$ cat src/rtl/alu_exec_unit.sv
// ALU execute stage: operand read, compute, and a small result FIFO that rides out CDB arbitration loss.
// Optional `ALU_BYPASS_EN forwards the granted CDB head into same-cycle operands.
module alu_exec_unit #(
    parameter int FIFO_DEPTH = 4
) (
    input  logic         clk,
    input  logic         reset,
    input  logic         exception_sig,
    input  logic         mret_sig,
    input  logic [126:0] issue_pkt,
    output logic         alu_stall,
    output logic [7:0]   rf_raddr1,
    output logic [7:0]   rf_raddr2,
    input  logic [31:0]  rf_rdata1,
    input  logic [31:0]  rf_rdata2,
    input  logic         cdb_grant,
    output logic         ALU_result_valid,
    output logic [7:0]   ALU_result_dest,
    output logic [31:0]  ALU_result_data,
    output logic [31:0]  ALU_result_inst_num,
    output logic [31:0]  ALU_result_PC,
    output logic         overflow_err
);
    localparam int PW = $clog2(FIFO_DEPTH);
    localparam int CW = PW + 1;

    typedef struct packed {
        logic [7:0]  dest;
        logic [31:0] data;
        logic [31:0] inst_num;
        logic [31:0] pc;
    } entry_t;

    logic        s1_valid, s1_src1, s1_src2;
    logic [7:0]  s1_op1, s1_op2, s1_rd;
    logic [31:0] s1_inst, s1_pc, s1_imm;
    logic [3:0]  s1_aluop;

    logic          flush, fifo_valid, full, push, pop;
    logic [PW-1:0] wr_ptr, rd_ptr;
    logic [CW-1:0] count;
    entry_t        fifo [FIFO_DEPTH];
    entry_t        head;
    logic [31:0]   op_a, op_b, result;

    assign flush = exception_sig | mret_sig;

    always_ff @(posedge clk) begin
        if (reset) begin
            s1_valid <= 1'b0;
            s1_op1   <= '0;
            s1_op2   <= '0;
            s1_inst  <= '0;
            s1_pc    <= '0;
            s1_rd    <= '0;
            s1_aluop <= '0;
            s1_src1  <= 1'b0;
            s1_src2  <= 1'b0;
            s1_imm   <= '0;
        end else if (flush) begin
            s1_valid <= 1'b0;
        end else begin
            s1_valid <= issue_pkt[78];
            if (issue_pkt[78]) begin
                s1_op2   <= issue_pkt[126:119];
                s1_op1   <= issue_pkt[118:111];
                s1_inst  <= issue_pkt[110:79];
                s1_pc    <= issue_pkt[77:46];
                s1_rd    <= issue_pkt[45:38];
                s1_aluop <= issue_pkt[37:34];
                s1_src1  <= issue_pkt[33];
                s1_src2  <= issue_pkt[32];
                s1_imm   <= issue_pkt[31:0];
            end
        end
    end

    assign rf_raddr1 = s1_op1;
    assign rf_raddr2 = s1_op2;

    assign head       = fifo[rd_ptr];
    assign fifo_valid = (count != '0);
    assign full       = (count == CW'(FIFO_DEPTH));
    assign pop        = fifo_valid && cdb_grant;
    // A full FIFO still accepts when the head leaves on the same edge.
    assign push       = s1_valid && (!full || pop);

    always_comb begin
        op_a = s1_src1 ? s1_pc  : rf_rdata1;
        op_b = s1_src2 ? s1_imm : rf_rdata2;
`ifdef ALU_BYPASS_EN
        // The register file is written from this same head on this edge, so its read data is stale.
        if (!s1_src1 && pop && head.dest == s1_op1) op_a = head.data;
        if (!s1_src2 && pop && head.dest == s1_op2) op_b = head.data;
`endif
    end

    always_comb begin
        result = '0;
        case (s1_aluop)
            4'd0:    result = op_a + op_b;
            4'd1:    result = op_a - op_b;
            4'd2:    result = op_a << op_b[4:0];
            4'd3:    result = {31'b0, $signed(op_a) < $signed(op_b)};
            4'd4:    result = {31'b0, op_a < op_b};
            4'd5:    result = op_a ^ op_b;
            4'd6:    result = op_a >> op_b[4:0];
            4'd7:    result = $signed(op_a) >>> op_b[4:0];
            4'd8:    result = op_a | op_b;
            4'd9:    result = op_a & op_b;
            4'd10:   result = op_b;
            default: result = '0;
        endcase
    end

    always_ff @(posedge clk) begin
        if (!reset && !flush && push)
            fifo[wr_ptr] <= '{dest: s1_rd, data: result, inst_num: s1_inst, pc: s1_pc};
    end

    always_ff @(posedge clk) begin
        if (reset) begin
            wr_ptr       <= '0;
            rd_ptr       <= '0;
            count        <= '0;
            overflow_err <= 1'b0;
        end else if (flush) begin
            wr_ptr <= '0;
            rd_ptr <= '0;
            count  <= '0;
        end else begin
            if (push) wr_ptr <= wr_ptr + 1'b1;
            if (pop)  rd_ptr <= rd_ptr + 1'b1;
            if (push && !pop)      count <= count + 1'b1;
            else if (pop && !push) count <= count - 1'b1;
            if (s1_valid && full && !pop) overflow_err <= 1'b1;
        end
    end

    assign alu_stall = ({1'b0, count} + {{CW{1'b0}}, s1_valid}) >= (CW+1)'(FIFO_DEPTH - 1);

    // Gated so an empty FIFO never exposes stale or flushed entries.
    assign ALU_result_valid    = fifo_valid;
    assign ALU_result_dest     = fifo_valid ? head.dest     : '0;
    assign ALU_result_data     = fifo_valid ? head.data     : '0;
    assign ALU_result_inst_num = fifo_valid ? head.inst_num : '0;
    assign ALU_result_PC       = fifo_valid ? head.pc       : '0;
endmodule

$ cat config.mk
export PLATFORM = ihp-sg13g2
export DESIGN_NAME = alu_exec_unit
export DESIGN_NICKNAME = d
export VERILOG_FILES = /design/src/rtl/alu_exec_unit.sv
export SDC_FILE = /design/constraint.sdc
export NUM_CORES = 1
export LEC_CHECK = 0
export BUFFER_PORTS_ARGS = -buffer_cell sg13g2_buf_2
export CAP_MARGIN = 0
export CORE_ASPECT_RATIO = 0.7
export CORE_MARGIN = 24
export CORE_UTILIZATION = 30
export DETAILED_ROUTE_END_ITERATION = 8
export MAX_ROUTING_LAYER = Metal4
export RECOVER_POWER = 50
export REMOVE_ABC_BUFFERS = 1
export SYNTH_ARGS = -nofsm -noshare
export SYNTH_HDL_FRONTEND = slang
export SYNTH_SLANG_ARGS = --single-unit
$ cat constraint.sdc
create_clock -name clk -period 2.6 [get_ports clk]
set_input_delay 0.26 -clock clk [delete_from_list [all_inputs] [get_ports clk]]
set_output_delay 0.26 -clock clk [all_outputs]
set_load 0.02 [all_outputs]
## Word-level counts from Yosys, hierarchy flattened

Memories as Yosys holds them, arrays and structs flattened. A register that Yosys moved wholly into a read port is not among the register bits.
Cells that the tools add are included.

| word-level totals | value |
|---|---|
| flip-flop bits (word level) | 135 |
| memories | 1 |
| ROM bits | 0 |
| input port bits | 196 |
| bits in writable memories | 416 |
| bits in latches | 0 |

| cells by class | value |
|---|---|
| order comparisons | 3 |
| mux-type cells | 13 |
| eq/ne operators | 11 |
| shift operators | 3 |
| add/subtract/negate cells | 7 |
| bitwise operators | 5 |
| reductions and logical operators | 20 |
| multiply operators | 0 |
| divide/modulo/power cells | 0 |

Memories:

| name | words | width | read ports | clocked after Yosys merged registers in | wr ports | RTL line | RTL |
|---|---|---|---|---|---|---|---|
| fifo | 4 | 104 | 1 | 1 | 1 | 42 | `entry_t fifo [FIFO_DEPTH];` |

Operators with widths:

| operator | count |
|---|---|
| $pmux W32 S11 | 1 |
| $mux W32 | 5 |
| $lt A32 B32 Y1 | 2 |
| $add A32 B32 Y32 | 1 |
| $and A32 B32 Y32 | 1 |
| $or A32 B32 Y32 | 1 |
| $shl A32 B5 Y32 | 1 |
| $shr A32 B5 Y32 | 1 |
| $sshr A32 B5 Y32 | 1 |
| $sub A32 B32 Y32 | 1 |
| $xor A32 B32 Y32 | 1 |
| $eq A4 B3 Y1 const B | 4 |
| $eq A4 B4 Y1 const B | 3 |
| $eq A4 B2 Y1 const B | 2 |
| $logic_and A1 B1 Y1 | 8 |
| $mux W8 | 1 |
| $mux W3 | 2 |
| $logic_not A1 Y1 | 5 |
| $add A2 B1 Y2 const B | 2 |
| $add A3 B1 Y4 | 1 |
| $eq A4 B1 Y1 const B | 1 |
| $ge A4 B2 Y1 const B | 1 |
| $logic_not A4 Y1 | 1 |
| $mux W2 | 2 |
| 11 further kinds | 13 |

## Logic depth before layout (Yosys ltp)

Gate-level depths: netlist of the first run.

| logic depth | value |
|---|---|
| depth after elaboration | 8 |
| mapped depth | 22 |
| depth with buffers taken out | 13 |

## Least setup slack after synthesis of the first run

No wires, ideal clock.

| path | value |
|---|---|
| path kind | flip-flop to flip-flop |
| start | register s1_src2 |
| end | memory fifo[3][64] (netlist bit) |
| cell stages (with the launch flop) | 21 |
| path slack | 0.068 ns |
| period minus slack after synthesis | 2.532 ns |
| library setup time | 0.125 ns |
| required time | 2.475 ns |
| arrival | 2.407 ns |
| cells stage by stage | dfrbpq_1 -> buf_16 -> buf_16 -> buf_16 -> mux2_2 -> buf_8 -> xor2_1 -> nor4_1 -> nand4_1 -> or4_1 -> buf_2 -> nand4_1 -> nand4_1 -> nand3_1 -> buf_4 -> and3_1 -> buf_4 -> o21ai_1 -> a221oi_1 -> buf_4 -> o21ai_1 |

| between the ends | value |
|---|---|
| longest elaborated chain between the ends | 3 |

RTL lines:

| what | RTL line | RTL |
|---|---|---|
| start: declaration | 34 | `logic s1_valid, s1_src1, s1_src2;` |
| start signal: assignment | 72 | `s1_src2 <= issue_pkt[32];` |
| $mux W32 (*) | 90 | `op_b = s1_src2 ? s1_imm : rf_rdata2;` |
| $sub A32 B32 Y32, or another cell as far along | 102 | `4'd1: result = op_a - op_b;` |
| $pmux W32 S11 (*) | 100 | `case (s1_aluop)` |
| end: declaration | 42 |  |

Mark *: on every way between the ends. The rest lies on a longest branch, timed or not.

## Worst setup path in the final report of the first run

| path | value |
|---|---|
| start | register s1_src1 |
| end | memory fifo[2][93] (netlist bit) |

| between the ends | value |
|---|---|
| longest elaborated chain between the ends | 3 |

RTL lines:

| what | RTL line | RTL |
|---|---|---|
| start: declaration | 34 |  |
| start signal: assignment | 71 | `s1_src1 <= issue_pkt[33];` |
| $mux W32 (*) | 89 | `op_a = s1_src1 ? s1_pc : rf_rdata1;` |
| $sub A32 B32 Y32, or another cell as far along | 102 |  |
| $pmux W32 S11 (*) | 100 |  |

Marks and branches as above.

==> impl_metrics.yaml, run 1 <==
power:
  power_leakage_nw: 8220
  swShare_pct: 19.4
  power.total_mw: 22.9
  p_seq_share_pct: 51.6
  p_int_mw: 18.5
  pwr-share-comb_pct: 12.2
  p_switching_mw: 4.44
  irDropWorstVdd_uv: 12400
  p_clk_share_pct: 36.2
  power_per_cell_area_nw_per_um2: 296
synth:
  synth_area_leaders: "dfrbpq_1, mux2_1, mux4_1"
  syn_area_um2: 61200
  avgSynthCellArea_um2: 17.2
  synth_top_cell_area_share_pct: 44.2
  synth-seq-area-share_pct: 44.2
  ys_ff_latch: 553
  yosys_most_used_dff: "dfrbpq_1"
  synth_warnings: 1
  synthCells: 3569
  synth_top_cell_by_area: "dfrbpq_1"
  synth_cell_types: 36
global_route:
  grt_overflow: 0
  grt_pass1_wl_um: 250000
  grt_max_degree: 17
  grt_pass1_vias: 31571
  grtUsageTotal_pct: 12.0
  grt_antenna_before_repair: 2
sta:
  rsz0062_at_grt: "true"
  slew_headroom_pct: 77.3
  finalMaxSlewViolations: 0
  fanout_violations: 1
  fin_skew_ps: 53.3
  setup_viol: 61
  setup_tns_ps: -6820
  fin_ws_ps: -248
  fin_crit_sh_pct: 110
  period_needed_ps: 2850
  fmax_ghz: 0.351
  tightest_slew_ps: 570
  report.final.hold_viol_count: 0
placement:
  place_inst: 4791
  io_buffers: 318
  gp_congestion: 0.753
  place_hpwl_um: 144000
run_status:
  violations: "max-fanout violations, negative setup slack"
  status: "finished with violations"
layout:
  drive_above_1_share_pct: 13.2
  most-common-layout-cells: "buf_1, tiehi, dfrbpq_1"
  synthToLayoutAreaGrowth_pct: 26.4
  nNetsFinal: 5206
  final_common_cell: "buf_1"
  utilization_pct: 38.3
  fin_cells: 5021
drt:
  wl_um: 175000
  via_count: 29582
  drc: 0
  avgViaCountPerCell: 5.89
  drtIter0Drc: 1622
  wl_per_cell_um: 34.9
  drt-pass1-iter-count: 5
  postRouteAntennaNets: 0
floorplanning:
  num_rows: 99
  die_y_um: 426
  core_area_um2: 202000
  die_area_um2: 250000
  io_pins: 319
  start_util_pct: 30.3
  die_x_um: 588
  num_tap_cells: 0
cts:
  cts_tree: "built"
  cts_root_buf: "buf_16"
  path_clk_slew_ps: 30
  cts_sinks: 553
  max-clock-path-buffers: 3
  cts_made_buffers: 87
  htree_levels: 4
  worstSkewPairLatency_ps: 380
job:
  maxCapViolCount: 0
worst_setup_path:
  worst_setup_path_end_kind: "flip-flop"
  cp_max_fo: 7
  cp_data_required_time_ps: 2860
  crit_arrival_ps: 3110
  worstSetupPathType: "flip-flop to flip-flop"
  startpoint_type: "flip-flop"
min_path:
  hp-class: "primary input to flip-flop"
## sequential cells by signal (all words and copies together) (netlist names), 4 cells and up, named ones only
register   flops
rf_raddr2      8
rf_raddr1      8
s1_aluop       4
s1_imm        32
s1_inst       32
fifo         416
s1_pc         32
s1_rd          8
## cells in the mapped netlist, types with 4 or more instances
master,number
nand2_1,519
buf_4,18
a21o_1,34
a22oi_1,42
nand2b_1,33
and3_1,12
nor3_1,54
a21oi_2,4
buf_2,45
mux4_1,109
xnor2_1,23
buf_8,7
nand3b_1,11
nor4_1,16
nor2_1,192
or2_1,20
and4_1,7
o21ai_1,226
and2_1,31
a21oi_1,362
inv_1,43
or3_1,10
xor2_1,28
nor2b_1,167
dfrbpq_1,553
nand3_1,69
buf_1,372
nand4_1,13
a221oi_1,53
mux2_1,481
## final cells by class
type	instances	area, µm²
antenna	1	5.44
clock buffer	98	4450
clock inverter	1	5.44
fill	12628	125000
inverter	43	234
multi-input combinational	2527	30600
sequential	553	27100
tie	553	4010
timing repair buffer	1245	11000
## repair_timing
item	CTS	global route
gates resized for setup	69	106
endpoints found under the setup margin	122	106
setup buffers	55	42
hold buffers	38	10
pin swaps	36	88
hold endpoints to repair	38	10
## path summary, 6_finish.rpt
kind | startpoint | endpoint | slack [ps] | depth (start not counted)
setup / recovery | s1_src1 | fifo[2][93] | -250 | 19
hold / removal | issue_pkt[0] | s1_imm[0] | 80 | 3
setup reg to reg | s1_src1 | fifo[2][93] | -250 | 19
hold reg to reg | fifo[0][88] | fifo[0][88] | 280 | 2
## per-layer routing
layer	vias to the layer above	wire length (µm)	GRT usage, %
Metal2	13640	81000	18.3
Metal3	694	90300	16.7
Metal1	15248	-	-
Metal4	0	4090	0.0539
Metal5	-	0	-
## logic make-up (layout without fill, tap and decap cells)
family                    after synthesis  after routing  share of synthesized area [%]
AOI/OAI and AO/OA                     721            721                           11.5
and+or+nand+nor                      1162           1162                           15.5
DFF                                   553            553                           44.2
other                                   1            554                         0.0119
buffers and inverters                 488           1387                           6.38
xor gates and xnor gates               51             51                           1.21
muxes                                 593            593                           21.1
## power by group through the flow
stage	clock [mW]	sequential [mW]	combinational, mW
floorplan	0	11.9	1.42
global placement	0	11.9	2.44
detailed placement	0	11.9	2.46
CTS	8.39	11.8	2.58
global route	8.73	11.8	2.99
finish	8.29	11.8	2.79
## stage by stage
| stage | setup slack [ps] | hold slack (ps) | area (µm²) |
|---|---|---|---|
| final | -248 | 84.6 | 77400 |
| after global routing | -251 | 11.4 | 77400 |
| after CTS | -147 | 0.130 | 76600 |
| after detailed placement | -428 | 276 | 70800 |
| after global placement | -358 | 271 | 70800 |
| after floorplan | -2210 | 262 | 61600 |
## critical path: stages, from the launching register on
cell and delay (ps):
dfrbpq_2 210, buf_8 100, mux2_1 190, nand2b_2 140, a221oi_1 230, buf_1 120
nor4_1 40, a221oi_1 90, buf_2 140, or4_1 180, nand4_1 170, a221oi_1 210
nand3_1 130, buf_4 120, buf_8 80, a21oi_2 100, or3_1 110, nand4_1 150
buf_4 130, mux2_1 110
Note: power is estimated with default switching activity, not from simulation.
==> inputs of run 2 (changes only) <==
--- a/config.mk
+++ b/config.mk
@@ -5,6 +5,7 @@
 export SDC_FILE = /design/constraint.sdc
 export NUM_CORES = 1
 export LEC_CHECK = 0
+export ABC_AREA = 1
 export BUFFER_PORTS_ARGS = -buffer_cell sg13g2_buf_2
 export CAP_MARGIN = 0
 export CORE_ASPECT_RATIO = 0.7
==> run 2 against run 1 <==
The flow still finishes with violations (max-fanout violations, negative setup slack). Sequential share of layout area shrank 0.60 points. Die area decreased by 1.8%. Critical path depth rose by 27. Routed wire length increased by 3.5%. Sequential power is essentially flat. Power rose by 4.4%. Register-to-register slack worse by 550 ps. Utilization up 1.5 points. Maximum frequency shrank 16%. Clock skew shrank 8.3 ps. Flip-flop and latch count unchanged. Design area rose by 1.8%. Largest power group unchanged. Highest routed layer unchanged.
==> impl_metrics.yaml, run 2 <==
sta:
  rsz0062_at_grt: "true"
  finalMaxSlewViolations: 0
  period_needed_ps: 3390
  tightest_slew_ps: 459
  slew_headroom_pct: 81.7
  fin_crit_sh_pct: 131
  fin_skew_ps: 45.0
  setup_viol: 107
  fmax_ghz: 0.295
  fin_ws_ps: -794
  fanout_violations: 1
  report.final.hold_viol_count: 0
synth:
  ys_ff_latch: 553
  synth_top_cell_by_area: "dfrbpq_1"
  avgSynthCellArea_um2: 13.6
  synth_most_common_cell: "o21ai_1"
  yosys-mux-area-fraction_pct: 1.91
  synth_compound_area_share_pct: 22.5
  synth_area_leaders: "dfrbpq_1, o21ai_1, a21oi_1"
  synth_common_cells: "o21ai_1, a21oi_1, dfrbpq_1"
  syn_area_um2: 60000
  yosys_most_used_dff: "dfrbpq_1"
  synth_xor_area_share_pct: 0.290
  synthCells: 4423
  yosys.area_share.simple_pct: 20.8
  synth_comb_area_leader: "compound AO/OA/AOI/OAI gates"
  synth_cell_types: 34
  synth_top_cell_area_share_pct: 45.2
  synth_warnings: 1
  synth-seq-area-share_pct: 45.2
layout:
  final_common_cell: "buf_1"
  largest_register: "fifo"
  num-fill-cells: 12681
  nNetsFinal: 6419
  n_antenna_cell: 0
  largest_register_ffs: 416
  fin_cells: 6233
  synthToLayoutAreaGrowth_pct: 31.3
  most-common-layout-cells: "buf_1, o21ai_1, a21oi_1"
  drive_above_1_share_pct: 11.9
worst_setup_path:
  worst_setup_path_end_kind: "flip-flop"
  worstSetupPathType: "flip-flop to flip-flop"
  cp_data_required_time_ps: 2840
  critPathLaunch: "s1_src1"
  crit_arrival_ps: 3640
  cp_max_fo: 5
  startpoint_type: "flip-flop"
  r2r-start: "s1_src1"
  cp_slowest_cell: "dfrbpq_2"
  cpPeakStageDelay_ps: 220
  path_common_cell: "nand2_2"
global_route:
  grt_overflow: 0
  grtUsageTotal_pct: 13.0
  grt_pass1_wl_um: 267000
  grt_antenna_before_repair: 0
  grt_pass1_vias: 36251
  grt_max_degree: 17
drt:
  wl_um: 181000
  drt-pass1-iter-count: 5
  avgViaCountPerCell: 5.60
  via_count: 34874
  drc: 0
  drtIter0Drc: 2312
  postRouteAntennaNets: 0
  wl_per_cell_um: 29.1
job:
  maxCapViolCount: 0
power:
  irDropWorstVdd_uv: 16000
  power_per_cell_area_nw_per_um2: 304
  power.total_mw: 23.9
  power_leakage_nw: 7830
min_path:
  worstHoldStart: "issue_pkt[93]"
  hp-class: "primary input to flip-flop"
placement:
  io_buffers: 318
  place_inst: 5919
  place_hpwl_um: 146000
  gp_congestion: 0.749
cts:
  path_clk_slew_ps: 30
  cts_root_buf: "buf_16"
  worstSkewPairLatency_ps: 380
  cts_made_buffers: 87
  max-clock-path-buffers: 3
  htree_levels: 4
  cts_sinks: 553
  cts_tree: "built"
run_status:
  violations: "max-fanout violations, negative setup slack"
  status: "finished with violations"
floorplanning:
  die_y_um: 422
  start_util_pct: 30.3
  die_x_um: 582
  io_pins: 319
  num_rows: 98
  num_tap_cells: 0
  core_area_um2: 198000
  die_area_um2: 246000
[run 2: cell count changes after synthesis, moves of 33 or more]
cell      delta
mux4_1     -109
o21ai_1    +418
mux2_1     -418
nand3_1     +97
a21oi_1    +280
buf_2       -33
nor2b_1    -161
nor2_1     +253
nand2_2     +96
nand2b_1   +154
inv_1      +401
a21o_1      +38
buf_1       -35
[run 2: area by class of cell]
type                       instances  area, µm²  share of cell area, %
clock buffer                      98       4450                   5.64
clock inverter                     1       5.44                0.00691
inverter                         455       2530                   3.21
multi-input combinational       3038      27500                   35.0
sequential                       553      27100                   34.4
tie                              553       4010                   5.10
timing repair buffer            1535      13100                   16.7
[run 2: power breakdown]
| part | internal, mW | switching [mW] |
|---|---|---|
| clock | 5.47 | 2.77 |
| sequential | 11.9 | 0.141 |
| combinational | 1.46 | 2.15 |
[run 2: metrics by stage]
stage,worst slack (ps),cell area (µm²),hold slack (ps),TNS [ps],utilization [%]
final,-794,78700,113,-50910,39.8
after global routing,-1010,78700,4.62,-67550,39.8
after CTS,-646,78500,2.20,-52200,39.7
after detailed placement,-776,71800,276,-55530,36.3
after global placement,-641,71800,270,-45840,36.3
after floorplan,-6580,60900,266,-2670390,-
[run 2: routing by layer]
layer | vias up | GRT usage, % | part of all wire, % | wire, µm
Metal4 | 0 | 0.308 | 3.8 | 6850
Metal1 | 18049 | - | - | -
Metal5 | - | - | 0 | 0
Metal3 | 1101 | 18.0 | 52 | 94400
Metal2 | 15724 | 19.5 | 44 | 80200
[run 2: worst max-delay path, delay by kind of cell, from the launching register on]
kind,cells,cell delay (ps)
AO/OA/AOI/OAI,1,80
buffers and inverters,18,1360
flip-flops,1,220
multiplexers,1,110
AND/OR/NAND/NOR,26,1520
[run 2: what timing repair did]
| item | CTS | global route |
|---|---|---|
| setup buffers | 211 | 36 |
| setup endpoints to repair | 128 | 128 |
| hold buffers | 31 | 26 |
| pin swaps | 39 | 35 |
| endpoints found under the hold margin | 32 | 26 |
| gates resized for setup | 67 | 66 |
[run 2: logic make-up (layout without fill, tap and decap cells)]
family,after synthesis,in the layout
AOI/OAI and AO/OA,1427,1427
xor gates and xnor gates,12,12
buffers and inverters,831,2089
DFF,553,553
muxes,63,63
other,1,553
and+or+nand+nor,1536,1536
[run 2: final timing paths]
check	end	slack (ps)	depth (start not counted)
hold / removal	s1_inst[14]	110	3
hold reg to reg	fifo[2][11]	280	2
setup reg to reg	fifo[3][77]	-790	46
setup / recovery	fifo[3][77]	-790	46
==> inputs of run 3 (changes only) <==
--- a/config.mk
+++ b/config.mk
@@ -8,13 +8,17 @@
 export ABC_AREA = 1
 export BUFFER_PORTS_ARGS = -buffer_cell sg13g2_buf_2
 export CAP_MARGIN = 0
+export CELL_PAD_IN_SITES_DETAIL_PLACEMENT = 0
+export CELL_PAD_IN_SITES_GLOBAL_PLACEMENT = 1
 export CORE_ASPECT_RATIO = 0.7
 export CORE_MARGIN = 24
 export CORE_UTILIZATION = 30
 export DETAILED_ROUTE_END_ITERATION = 8
 export MAX_ROUTING_LAYER = Metal4
+export PLACE_DENSITY_LB_ADDON = 0.1
 export RECOVER_POWER = 50
 export REMOVE_ABC_BUFFERS = 1
+export SLEW_MARGIN = 5
 export SYNTH_ARGS = -nofsm -noshare
 export SYNTH_HDL_FRONTEND = slang
 export SYNTH_SLANG_ARGS = --single-unit
==> run 3 against run 2 <==
Power is 1.1% higher. The run still ends with max-fanout violations, negative setup slack unresolved. Utilization is 0.66 points higher. Setup slack better by 24 ps. Clock power is 1% higher. Largest cell class unchanged.
==> impl_metrics.yaml, run 3 (synthesis results as in run 2) <==
sta:
  finalMaxSlewViolations: 0
  slew_headroom_pct: 82.6
  report.final.hold_viol_count: 0
  period_needed_ps: 3370
  fmax_ghz: 0.297
  fin_crit_sh_pct: 130
  fin_ws_ps: -770
  tightest_slew_ps: 435
  setup_viol: 128
  fin_skew_ps: 22.7
  fanout_violations: 2
  rsz0062_at_grt: "true"
  setup_tns_ps: -45260
worst_setup_path:
  path_common_cell: "buf_1"
  cp_slowest_cell: "dfrbpq_2"
  worstSetupPathType: "flip-flop to flip-flop"
  cp_data_required_time_ps: 2840
  cpPeakStageDelay_ps: 200
  worst-path-buf-inv: 23
  worst_setup_path_end_kind: "flip-flop"
  crit_arrival_ps: 3610
  cp_top_family: "buffers and inverters"
  startpoint_type: "flip-flop"
  cp_max_fo: 7
global_route:
  grt_overflow: 0
  grtUsageTotal_pct: 13.7
  grt_pass1_wl_um: 276000
  grt_pass1_vias: 36830
  grt_antenna_before_repair: 1
  grt_max_degree: 17
drt:
  wl_metal2_um: 87000
  top_layer_used: "Metal4"
  wl_um: 189000
  dr_wl_metal3_um: 99100
  metal4WireLength_um: 3290
  avgViaCountPerCell: 5.40
  via_count: 34019
  postRouteAntennaNets: 0
  drtIter0Drc: 1537
  drc: 0
  wl_per_cell_um: 30.1
  drt-pass1-iter-count: 5
job:
  maxCapViolCount: 0
run_status:
  violations: "max-fanout violations, negative setup slack"
  status: "finished with violations"
cts:
  cts_tree: "built"
  max-clock-path-buffers: 3
  path_clk_slew_ps: 30
  cts_root_buf: "buf_16"
  worstSkewPairLatency_ps: 370
  htree_levels: 4
  cts_made_buffers: 87
  cts_sinks: 553
floorplanning:
  die_x_um: 582
  num_tap_cells: 0
  num_rows: 98
  die_y_um: 422
  die_area_um2: 246000
  io_pins: 319
  start_util_pct: 30.3
  core_area_um2: 198000
power:
  irDropWorstVdd_uv: 7660
  power.total_mw: 24.2
  power_leakage_nw: 7700
  power_per_cell_area_nw_per_um2: 302
layout:
  drive_above_1_share_pct: 13.8
  most-common-layout-cells: "buf_1, o21ai_1, a21oi_1"
  synthToLayoutAreaGrowth_pct: 33.5
  multiInputGateArea_um2: 27800
  nNetsFinal: 6480
  seq_area_um2: 27100
  largest_register_ffs: 416
  num-fill-cells: 13026
  final_common_cell: "buf_1"
  largest_register: "fifo"
placement:
  gp_congestion: 0.665
  io_buffers: 318
  place_hpwl_um: 155000
min_path:
  hp-class: "primary input to flip-flop"
==> run 3: cell count changes in the layout (fill, tap and decap cells not counted), sizes merged <==
cell         delta
dlygate4sd3    +11
buf            +49
antennanp       +2
dlygate4sd2     +1
==> run 3: worst reg2reg max path: cells and delay by family, from the launching register on <==
kind	cells	stage delay (ps)
buffers and inverters	23	1690
AOI/OAI and AO/OA	3	200
and+or+nand+nor	19	1120
DFF	1	200
==> run 3: through the flow <==
step           worst slack (ps)  area (µm²)  instances  utilization (%)  hold slack (ps)
2_1_floorplan             -6580       60900       4599                -              266
3_3_place_gp               -870       72400       5963             36.6              272
3_5_place_dp               -879       72400       5963             36.6              276
4_1_cts                    -709       80000       6352             40.4            0.927
5_1_grt                   -1100       80100       6294             40.4             2.47
6_report                   -770       80100       6296             40.5             89.8
==> run 3: worst paths after layout <==
check / start / end / slack (ps) / cells after the start
worst max-delay path: s1_src1 / fifo[2][74] / -770 / 45
worst min-delay path: issue_pkt[25] / s1_imm[25] / 90 / 3
worst max register to register: s1_src1 / fifo[2][74] / -770 / 45
worst min register to register: s1_rd[7] / fifo[2][103] / 280 / 2
==> run 3: layout make-up <==
type	instances	area share (%)
clock buffers	98	5.55
inverters	455	3.20
flip-flops and latches	553	33.8
diodes	2	0.0136
multi-input cells	3038	34.7
repair buffers	1596	17.7
tie cells	553	5.01
clock inverters	1	0.00680
==> run 3: report_power, final <==
part	internal, mW	switching (mW)
sequential	11.9	0.137
combinational	1.55	2.21
clock	5.47	2.87
==> run 3: timing repair <==
action / CTS / global route
resized for setup: 100 / 134
endpoints found under the hold margin: 61 / 8
endpoints found under the setup margin: 128 / 140
setup buffers: 244 / 109
pin swaps: 37 / 59
hold buffers: 60 / 8
==> run 3: per-layer routing <==
metal   vias up  track usage (%)
Metal4        0            0.161
Metal3      431             19.1
Metal1    18173                -
Metal2    15415             20.4
Metal5        -                -
